==> config.mk <==
export PLATFORM = ihp-sg13g2
export DESIGN_NAME = dma_timing_control_flat
export DESIGN_NICKNAME = d
export VERILOG_FILES = /design/src/rtl/dma_timing_control_pkg.sv /design/src/rtl/dma_timing_control_if.sv /design/src/rtl/dma_timing_control_priority_resolver.sv /design/src/rtl/dma_timing_control.sv /design/src/flat_wrapper.sv
export SDC_FILE = /design/constraint.sdc
export NUM_CORES = 1
export LEC_CHECK = 0
export BUFFER_PORTS_ARGS = -buffer_cell sg13g2_buf_2
export CAP_MARGIN = 25
export CORE_UTILIZATION = 35
export DETAILED_ROUTE_END_ITERATION = 16
export GPL_ROUTABILITY_DRIVEN = 0
export PLACE_DENSITY_LB_ADDON = 0.1
export SLEW_MARGIN = 10
export SYNTH_ARGS = -nofsm -noshare
export SYNTH_HDL_FRONTEND = slang
export SYNTH_HIERARCHICAL = 1
export SYNTH_SLANG_ARGS = --single-unit
==> constraint.sdc <==
create_clock -name CLK -period 1.3 [get_ports CLK]
set_clock_uncertainty 0.15 [all_clocks]
set_input_delay 0.065 -clock CLK [delete_from_list [all_inputs] [get_ports CLK]]
set_output_delay 0.065 -clock CLK [all_outputs]
set_load 0.05 [all_outputs]
==> src/rtl/dma_timing_control_pkg.sv <==
// dmaRegConfigPkg: shared state, transfer-type and command-bit definitions for the DMA engine
package dmaRegConfigPkg;
  localparam int CHANNELS = 4;
  localparam int ADDRESSWIDTH = 16;
  localparam int CMD_DISABLE = 2;
  localparam int CMD_ROTATE = 4;
  localparam logic [1:0] VERIFY = 2'b00;
  localparam logic [1:0] WRITE = 2'b01;
  localparam logic [1:0] READ = 2'b10;
  localparam logic [1:0] PTR_RESET = 2'd3;
  typedef enum logic [2:0] {SI, S0, S1, S2, S3, S4} dmaState_t;
  function automatic logic [CHANNELS-1:0] chOneHot(input logic [1:0] ch);
    return CHANNELS'(1) << ch;
  endfunction
endpackage

==> src/rtl/dma_timing_control_if.sv <==
// dma_timing_control_if: bus-side request/hold handshake and strobes of the DMA engine
interface dma_timing_control_if;
  import dmaRegConfigPkg::*;
  logic [CHANNELS-1:0] DREQ, DACK;
  logic HLDA, EOP_N_IN, HRQ, AEN, ADSTB, MEMR_N, MEMW_N, IOR_N_OUT, IOW_N_OUT, EOP_N_OUT;
  modport master(
    input DREQ, HLDA, EOP_N_IN,
    output HRQ, DACK, AEN, ADSTB, MEMR_N, MEMW_N, IOR_N_OUT, IOW_N_OUT, EOP_N_OUT
  );
  modport slave(
    output DREQ, HLDA, EOP_N_IN,
    input HRQ, DACK, AEN, ADSTB, MEMR_N, MEMW_N, IOR_N_OUT, IOW_N_OUT, EOP_N_OUT
  );
endinterface

==> src/rtl/dma_timing_control_priority_resolver.sv <==
// dma_priority_resolver: picks the winning DREQ, fixed or rotating from the channel after ptr
module dma_priority_resolver
  import dmaRegConfigPkg::*;
(
  input  logic [CHANNELS-1:0] dreq,
  input  logic                rotate,
  input  logic [1:0]          ptr,
  output logic                grantValid,
  output logic [1:0]          grantCh
);
  logic [1:0] base;
  assign base = rotate ? ptr + 2'd1 : 2'd0;
  assign grantValid = |dreq;
  // scan from lowest priority upward so the last hit is the highest-priority request
  always_comb begin
    grantCh = base;
    for (int i = CHANNELS - 1; i >= 0; i--)
      if (dreq[base + 2'(i)]) grantCh = base + 2'(i);
  end
endmodule

==> src/rtl/dma_timing_control.sv <==
// dma_timing_control: DREQ arbitration, HRQ/HLDA handshake and single-transfer S0..S4 sequencing
module dma_timing_control
  import dmaRegConfigPkg::*;
(
  input  logic                      CLK,
  input  logic                      RESET_N,
  dma_timing_control_if.master      bus,
  input  logic [7:0]                commandReg,
  input  logic [CHANNELS-1:0][5:0]  modeReg,
  input  logic [CHANNELS-1:0]       tcReached,
  output logic [1:0]                activeChannel,
  output logic                      programCondition,
  output logic                      loadAddr,
  output logic                      updateCurrentAddressReg,
  output logic                      updateCurrentWordCountReg,
  output logic                      intEOP
);
  dmaState_t state;
  logic [1:0] ch, ptr, grantCh, xfer;
  logic grantValid, extEop, isRead, isWrite;
  logic unused;
  dma_priority_resolver resolver (
    .dreq(bus.DREQ),
    .rotate(commandReg[CMD_ROTATE]),
    .ptr(ptr),
    .grantValid(grantValid),
    .grantCh(grantCh)
  );
  // the illegal type 11 behaves as verify
  assign xfer = (modeReg[ch][1:0] == 2'b11) ? VERIFY : modeReg[ch][1:0];
  assign isRead = xfer == READ;
  assign isWrite = xfer == WRITE;
  assign activeChannel = ch;
  assign unused = ^{commandReg[7:5], commandReg[3], commandReg[1:0], modeReg};
  // outputs are registered on the transition into the state they belong to
  always_ff @(posedge CLK or negedge RESET_N)
    if (!RESET_N) begin
      state <= SI;
      ch <= '0;
      ptr <= PTR_RESET;
      extEop <= 1'b0;
      bus.HRQ <= 1'b0;
      bus.DACK <= '0;
      bus.AEN <= 1'b0;
      bus.ADSTB <= 1'b0;
      bus.MEMR_N <= 1'b1;
      bus.MEMW_N <= 1'b1;
      bus.IOR_N_OUT <= 1'b1;
      bus.IOW_N_OUT <= 1'b1;
      bus.EOP_N_OUT <= 1'b1;
      programCondition <= 1'b1;
      loadAddr <= 1'b0;
      updateCurrentAddressReg <= 1'b0;
      updateCurrentWordCountReg <= 1'b0;
      intEOP <= 1'b0;
    end else begin
      bus.ADSTB <= 1'b0;
      bus.MEMR_N <= 1'b1;
      bus.MEMW_N <= 1'b1;
      bus.IOR_N_OUT <= 1'b1;
      bus.IOW_N_OUT <= 1'b1;
      bus.EOP_N_OUT <= 1'b1;
      programCondition <= 1'b0;
      loadAddr <= 1'b0;
      updateCurrentAddressReg <= 1'b0;
      updateCurrentWordCountReg <= 1'b0;
      intEOP <= 1'b0;
      case (state)
        SI: begin
          extEop <= 1'b0;
          if (!commandReg[CMD_DISABLE] && grantValid) begin
            state <= S0;
            ch <= grantCh;
            bus.HRQ <= 1'b1;
          end else programCondition <= 1'b1;
        end
        S0:
          if (bus.HLDA) begin
            state <= S1;
            bus.AEN <= 1'b1;
            bus.ADSTB <= 1'b1;
            bus.DACK <= chOneHot(ch);
            loadAddr <= 1'b1;
          end else if (!bus.DREQ[ch]) begin
            state <= SI;
            bus.HRQ <= 1'b0;
            programCondition <= 1'b1;
          end
        S1: begin
          state <= S2;
          extEop <= extEop | !bus.EOP_N_IN;
          bus.MEMR_N <= !isRead;
          bus.IOR_N_OUT <= !isWrite;
        end
        S2: begin
          state <= S3;
          extEop <= extEop | !bus.EOP_N_IN;
          bus.MEMR_N <= !isRead;
          bus.IOW_N_OUT <= !isRead;
          bus.IOR_N_OUT <= !isWrite;
          bus.MEMW_N <= !isWrite;
        end
        S3: begin
          state <= S4;
          ptr <= ch;
          updateCurrentAddressReg <= 1'b1;
          updateCurrentWordCountReg <= 1'b1;
          bus.EOP_N_OUT <= !tcReached[ch];
          intEOP <= tcReached[ch] | extEop | !bus.EOP_N_IN;
        end
        S4: begin
          state <= SI;
          bus.HRQ <= 1'b0;
          bus.DACK <= '0;
          bus.AEN <= 1'b0;
          programCondition <= 1'b1;
        end
        default: state <= SI;
      endcase
    end
endmodule

==> src/flat_wrapper.sv <==
// flat-port wrapper written by rule: the top's interface ports become plain ports
module dma_timing_control_flat import dmaRegConfigPkg::*;
  (CLK, RESET_N, commandReg, modeReg, tcReached, activeChannel, programCondition, loadAddr, updateCurrentAddressReg, updateCurrentWordCountReg, intEOP, bus_DREQ, bus_HLDA, bus_EOP_N_IN, bus_HRQ, bus_DACK, bus_AEN, bus_ADSTB, bus_MEMR_N, bus_MEMW_N, bus_IOR_N_OUT, bus_IOW_N_OUT, bus_EOP_N_OUT);
  dma_timing_control_if bus_i ();
  input  logic CLK;
  input  logic RESET_N;
  input  logic [7:0] commandReg;
  input  logic [CHANNELS-1:0][5:0] modeReg;
  input  logic [CHANNELS-1:0] tcReached;
  output logic [1:0] activeChannel;
  output logic programCondition;
  output logic loadAddr;
  output logic updateCurrentAddressReg;
  output logic updateCurrentWordCountReg;
  output logic intEOP;
  input wire logic [$bits(bus_i.DREQ)-1:0] bus_DREQ;
  input wire logic [$bits(bus_i.HLDA)-1:0] bus_HLDA;
  input wire logic [$bits(bus_i.EOP_N_IN)-1:0] bus_EOP_N_IN;
  output wire logic [$bits(bus_i.HRQ)-1:0] bus_HRQ;
  output wire logic [$bits(bus_i.DACK)-1:0] bus_DACK;
  output wire logic [$bits(bus_i.AEN)-1:0] bus_AEN;
  output wire logic [$bits(bus_i.ADSTB)-1:0] bus_ADSTB;
  output wire logic [$bits(bus_i.MEMR_N)-1:0] bus_MEMR_N;
  output wire logic [$bits(bus_i.MEMW_N)-1:0] bus_MEMW_N;
  output wire logic [$bits(bus_i.IOR_N_OUT)-1:0] bus_IOR_N_OUT;
  output wire logic [$bits(bus_i.IOW_N_OUT)-1:0] bus_IOW_N_OUT;
  output wire logic [$bits(bus_i.EOP_N_OUT)-1:0] bus_EOP_N_OUT;
  assign bus_i.DREQ = bus_DREQ;
  assign bus_i.HLDA = bus_HLDA;
  assign bus_i.EOP_N_IN = bus_EOP_N_IN;
  assign bus_HRQ = bus_i.HRQ;
  assign bus_DACK = bus_i.DACK;
  assign bus_AEN = bus_i.AEN;
  assign bus_ADSTB = bus_i.ADSTB;
  assign bus_MEMR_N = bus_i.MEMR_N;
  assign bus_MEMW_N = bus_i.MEMW_N;
  assign bus_IOR_N_OUT = bus_i.IOR_N_OUT;
  assign bus_IOW_N_OUT = bus_i.IOW_N_OUT;
  assign bus_EOP_N_OUT = bus_i.EOP_N_OUT;
  dma_timing_control u_core (.CLK(CLK), .RESET_N(RESET_N), .bus(bus_i), .commandReg(commandReg), .modeReg(modeReg), .tcReached(tcReached), .activeChannel(activeChannel), .programCondition(programCondition), .loadAddr(loadAddr), .updateCurrentAddressReg(updateCurrentAddressReg), .updateCurrentWordCountReg(updateCurrentWordCountReg), .intEOP(intEOP));
endmodule
# Word-level counts from Yosys, hierarchy flattened

Cells that the tools add are included.

Flip-flop bits (word level): 23
Word-level logic and storage cells: 104

Add/sub/neg operators: 4
$lt $le $gt $ge: 5
Eq/ne operators: 13
Shift operators: 1
Mux-type cells: 46
Bitwise operators: 3
Reduce and logical (&&, ||, !) cells: 16

Operator list:

| kind                  | number |
|---|---|
| $mux W1               | 22 |
| $lt A2 B3 Y1 const B  | 5 |
| $pmux W3 S5           | 1 |
| $mux W2               | 7 |
| $bmux W1 S2           | 6 |
| $bmux W6 S2           | 1 |
| $mux W3               | 3 |
| $pmux W4 S2           | 1 |
| $eq A3 B2 Y1 const B  | 2 |
| $eq A3 B3 Y1 const B  | 2 |
| $ne A2 B2 Y1 const B  | 3 |
| $pmux W1 S3           | 2 |
| $reduce_and A2 Y1     | 3 |
| $logic_not A1 Y1      | 5 |
| $add A2 B1 Y2 const B | 2 |
| $add A2 B2 Y2 const B | 2 |
| $eq A2 B2 Y1 const B  | 2 |
| $mux W4               | 1 |
| $pmux W1 S2           | 2 |
| $reduce_and A4 Y1     | 1 |
| $reduce_bool A2 Y1    | 2 |
| $reduce_or A4 Y1      | 1 |
| $shl A1 B2 Y4 const A | 1 |
| $eq A3 B1 Y1 const B  | 1 |
| 8 further kinds       | 10 |

# Depth between registers and ports, before layout

Depth after elaboration: 9
Depth in mapped cells: 7

# By module

The synthesis kept the hierarchy.

Modules (own cells, without submodules):

| module                | times used | cells each | area an instance (um^2) | seq. area each (um^2) |
|---|---|---|---|---|
| dma_timing_control    | 1          | 101        | 1986.7                  | 1126.7 |
| dma_priority_resolver | 1          | 32         | 275.8                   | 0.0 |

# Least setup slack after synthesis

OpenSTA, ideal clock, no wires.

Path type: reg-to-reg
Start: register u_core.ch[1] (netlist: u_core/activeChannel[1])
End: register, netlist name u_core/bus.HRQ
Arrival: 0.851 ns
Path slack: 0.162 ns
Stages on the path, launching flop included: 5
Buffers on the path: 1
Period minus slack after synthesis: 1.138 ns
Cells stage by stage: dfrbpq_1 -> buf_8 -> mux4_1 -> nor3_2 -> a221oi_1

Word-level cells in the longest chain between the ends: 4

RTL lines:

| item                          | line                     | RTL |
|---|---|---|
| start, declared               | dma_timing_control.sv:19 | `logic [1:0] ch, ptr, grantCh, xfer;` |
| start signal, assigned        | dma_timing_control.sv:73 | `ch <= grantCh;` |
| $bmux W1 S2                   | dma_timing_control.sv:84 | `end else if (!bus.DREQ[ch]) begin` |
| $mux W1 (not written as such) | dma_timing_control.sv:84 |  |
| $ne A2 B2 Y1 (no line)        | n/a                      |  |
| $reduce_and A4 Y1 (no line)   | n/a                      |  |

Every way passes these cells. The select of a mux whose other input is x is not followed.
A chain may end at the register's enable or synchronous reset.

# Worst setup path after layout

Start: register u_core.ptr[1]
End: register u_core.ch[0] (netlist: u_core/activeChannel[0])

Word-level cells in the longest chain between the ends: 9

RTL lines:

| item                          | line                                       | RTL |
|---|---|---|
| start, declared               | dma_timing_control.sv:19                   |  |
| start signal, assigned        | dma_timing_control.sv:105                  | `ptr <= ch;` |
| $add A2 B1 Y2 *               | dma_timing_control_priority_resolver.sv:12 | `assign base = rotate ? ptr + 2'd1 : 2'd0;` |
| $mux W2 *                     | dma_timing_control_priority_resolver.sv:12 |  |
| $add A2 B2 Y2                 | dma_timing_control_priority_resolver.sv:18 | `if (dreq[base + 2'(i)]) grantCh = base + 2'(i);` |
| $bmux W1 S2                   | dma_timing_control_priority_resolver.sv:18 |  |
| $mux W1 (not written as such) | dma_timing_control_priority_resolver.sv:18 |  |
| $mux W2 (3 in a row)          | dma_timing_control_priority_resolver.sv:18 |  |
| $mux W2 *                     | dma_timing_control_priority_resolver.sv:18 |  |
| named net u_core.grantCh[0]   | dma_timing_control.sv:19                   |  |

Mark *: on every way through the listed nets, which the timed path passes. The rest lies on a longest branch. The select of a mux whose other input is x is not followed.

==> impl_metrics.toml <==
[routing]
viasPerCell = 5.66
wire_per_inst_um = 23.3
drt_iter0_markers = 49
drt_pass1_iterations = 4
drc = 0
vias = 1047
wl_mm = 4.30
postRouteAntennaNets = 0

[clock_network]
cts_setup_buffers = 0
cts_made_buffers = 5
cts_tree = "done"
clk_latency_ns = 0.19
clock_sinks = 23
cts-root-buf = "buf_4"
clockBufferDepth = 2
cts.clk_slew.worst_paths_ns = 0.05
htree_levels = 2

[flow_run]
cap_viol_max_count = 0

[critical_path]
cp_max_fo = 7
crit_path_end_kind = "flop"
startpoint_type = "flop"
path_class = "flop to flop"
critical_path_arrival_ns = 1.12
required_ns = 1.22

[global_routing]
overflow = 0
grtUsageTotal = 0.0462
grt_max_degree = 9
grt_pass1_wl_mm = 6.89
grt_pass1_vias = 1087
antenna_found_initial = 0

[sta]
finalHoldViolCount = 0
finalCriticalPeriod_ns = 1.20
period_share = 0.923
slew_viol_final = 0
tns_ns = 0
fmax_ghz = 0.833
drv_fanout = 0
setup_viol = 0
max_slew_margin = 0.911
rsz0062_at_grt = "no"
worst_pin_slew_ns = 0.224

[die]
num_rows = 20
start_util = 0.376
n_tap_cell = 0
die_height_um = 115
core_area_um2 = 6020
io_pins = 63
die-area_um2 = 13300
die_w_um = 115

[finish]
drive_above_1_share = 0.265
finish.net_count = 230
diodes = 0
synthToLayoutAreaGrowth_pct = 20.5
finish.instance_area_um2 = 2730

[yosys]
yosys_warnings = 5
yosysMostFrequentCell = "dfrbpq_1"
syn_avg_cell_area_um2 = 17.0
synth-seq-cells = 23
syn-cell-area_um2 = 2260
synth_top_area_share = 0.498
synth_cells = 133
yosys_most_used_dff = "dfrbpq_1"
synthTopCellsByCount = "23 x dfrbpq_1, 20 x o21ai_1, 18 x inv_1, 12 x nor2_1, 9 x nand2b_1"
seq_area_frac_synth = 0.498
synth.area.top_cells = "dfrbpq_1 50%, o21ai_1 8.0%, mux4_1 6.7%"
ys_types = 26
yosys.area.top_type = "dfrbpq_1"
synth_nets = 177

[placed_design]
place_area_um2 = 2580
port_buffers = 40
hpwlAfterDp_mm = 3.47

[hold_path]
min_path_type = "input pin to flop"

[power]
p_leak_nw = 218
p_per_area_nw_per_um2 = 1050
ir_drop_mv = 12.2

[outcome]
status = "finished, final reports clean"
[path summary, 6_finish.rpt]
check | start | to | slack [ns] | depth (start not counted)
worst max-delay path | u_core/ptr[1] | u_core/activeChannel[0] | 0.1 | 7
worst min-delay path | bus_DREQ[0] | u_core/activeChannel[1] | 0.03 | 3
worst max register to register | u_core/ptr[1] | u_core/activeChannel[0] | 0.1 | 7
worst min register to register | u_core/bus.AEN | u_core/bus.AEN | 0.14 | 2
max in group asynchronous | RESET_N | u_core/activeChannel[1] | 0.39 | 3
min in group asynchronous | RESET_N | u_core/bus.DACK[2] | 0.32 | 2
[layout by cell type, fill, tap and decap left out, drive strengths merged, types with 3 or more instances in the layout]
cell type    count
nand2            7
nor2            14
nand2b          10
dfrbpq          23
a21oi            3
or2              3
a221oi           3
o21ai           20
dlygate4sd3      4
nand3            4
inv             19
mux4             4
nor2b            5
buf             53
[sequential cells by signal, indices dropped and copies added, names as in the netlist, 2 cells and up]
register,cells
u_core/bus.DACK,4
u_core/ptr,2
u_core/state,3
u_core/activeChannel,2
[routing by layer]
| layer | share of wire | track usage | vias to the layer above | wire [µm] |
|---|---|---|---|---|
| Metal2 | 0.59 | 0.129 | 461 | 2540 |
| Metal5 | 0 | 0 | - | 0 |
| Metal3 | 0.40 | 0.0634 | 11 | 1720 |
| Metal1 | - | - | 575 | - |
| Metal4 | 0.010 | 0.00105 | 0 | 45 |
[logic make-up after synthesis]
| family | synth area share |
|---|---|
| and+or+nand+nor | 0.204 |
| AOI/OAI and AO/OA | 0.127 |
| buffers and inverters | 0.0874 |
| DFF | 0.498 |
| muxes | 0.0834 |
[cell type report]
class	instances	area [µm²]
clock inverter	1	5.44
fill	380	3300
inverter	18	98.0
clock buffer	5	72.6
multi-input combinational	86	938
sequential	23	1130
timing repair buffer	52	486
[power by group]
part | switching [W] | internal, W
clock | 0.000147 | 0.000144
combinational | 0.000663 | 0.000471
sequential | 0.000141 | 0.00129
total | 0.000951 | 0.00190
[worst max-delay path: stages, from the launching register on]
cell and delay (ns):
dfrbpq_1 0.19, inv_1 0.13, nor2_2 0.06, a221oi_1 0.14
o21ai_1 0.10, a21o_1 0.12, and3_1 0.09, mux2_1 0.11
[stage by stage]
| step | hold slack (ns) | cells | worst slack, ns | util | total power (W) |
|---|---|---|---|---|---|
| after floorplan | 0.0120 | 133 | 0.162 | - | 0.00234 |
| after global placement | 0.130 | 175 | 0.158 | 0.429 | 0.00255 |
| after detailed placement | 0.132 | 175 | 0.129 | 0.429 | 0.00257 |
| after CTS | 0.0208 | 185 | 0.115 | 0.453 | 0.00288 |
| after global routing | 0.0462 | 185 | 0.00294 | 0.453 | 0.00302 |
| final | 0.0252 | 185 | 0.0999 | 0.453 | 0.00286 |
[repair_timing]
action / 4_1_cts / 5_1_grt
hold buffers: 4 / 0
hold endpoints to repair: 12 / 0
gates resized for setup: 0 / 0
No activity file was read; power rests on OpenSTA's default activity.
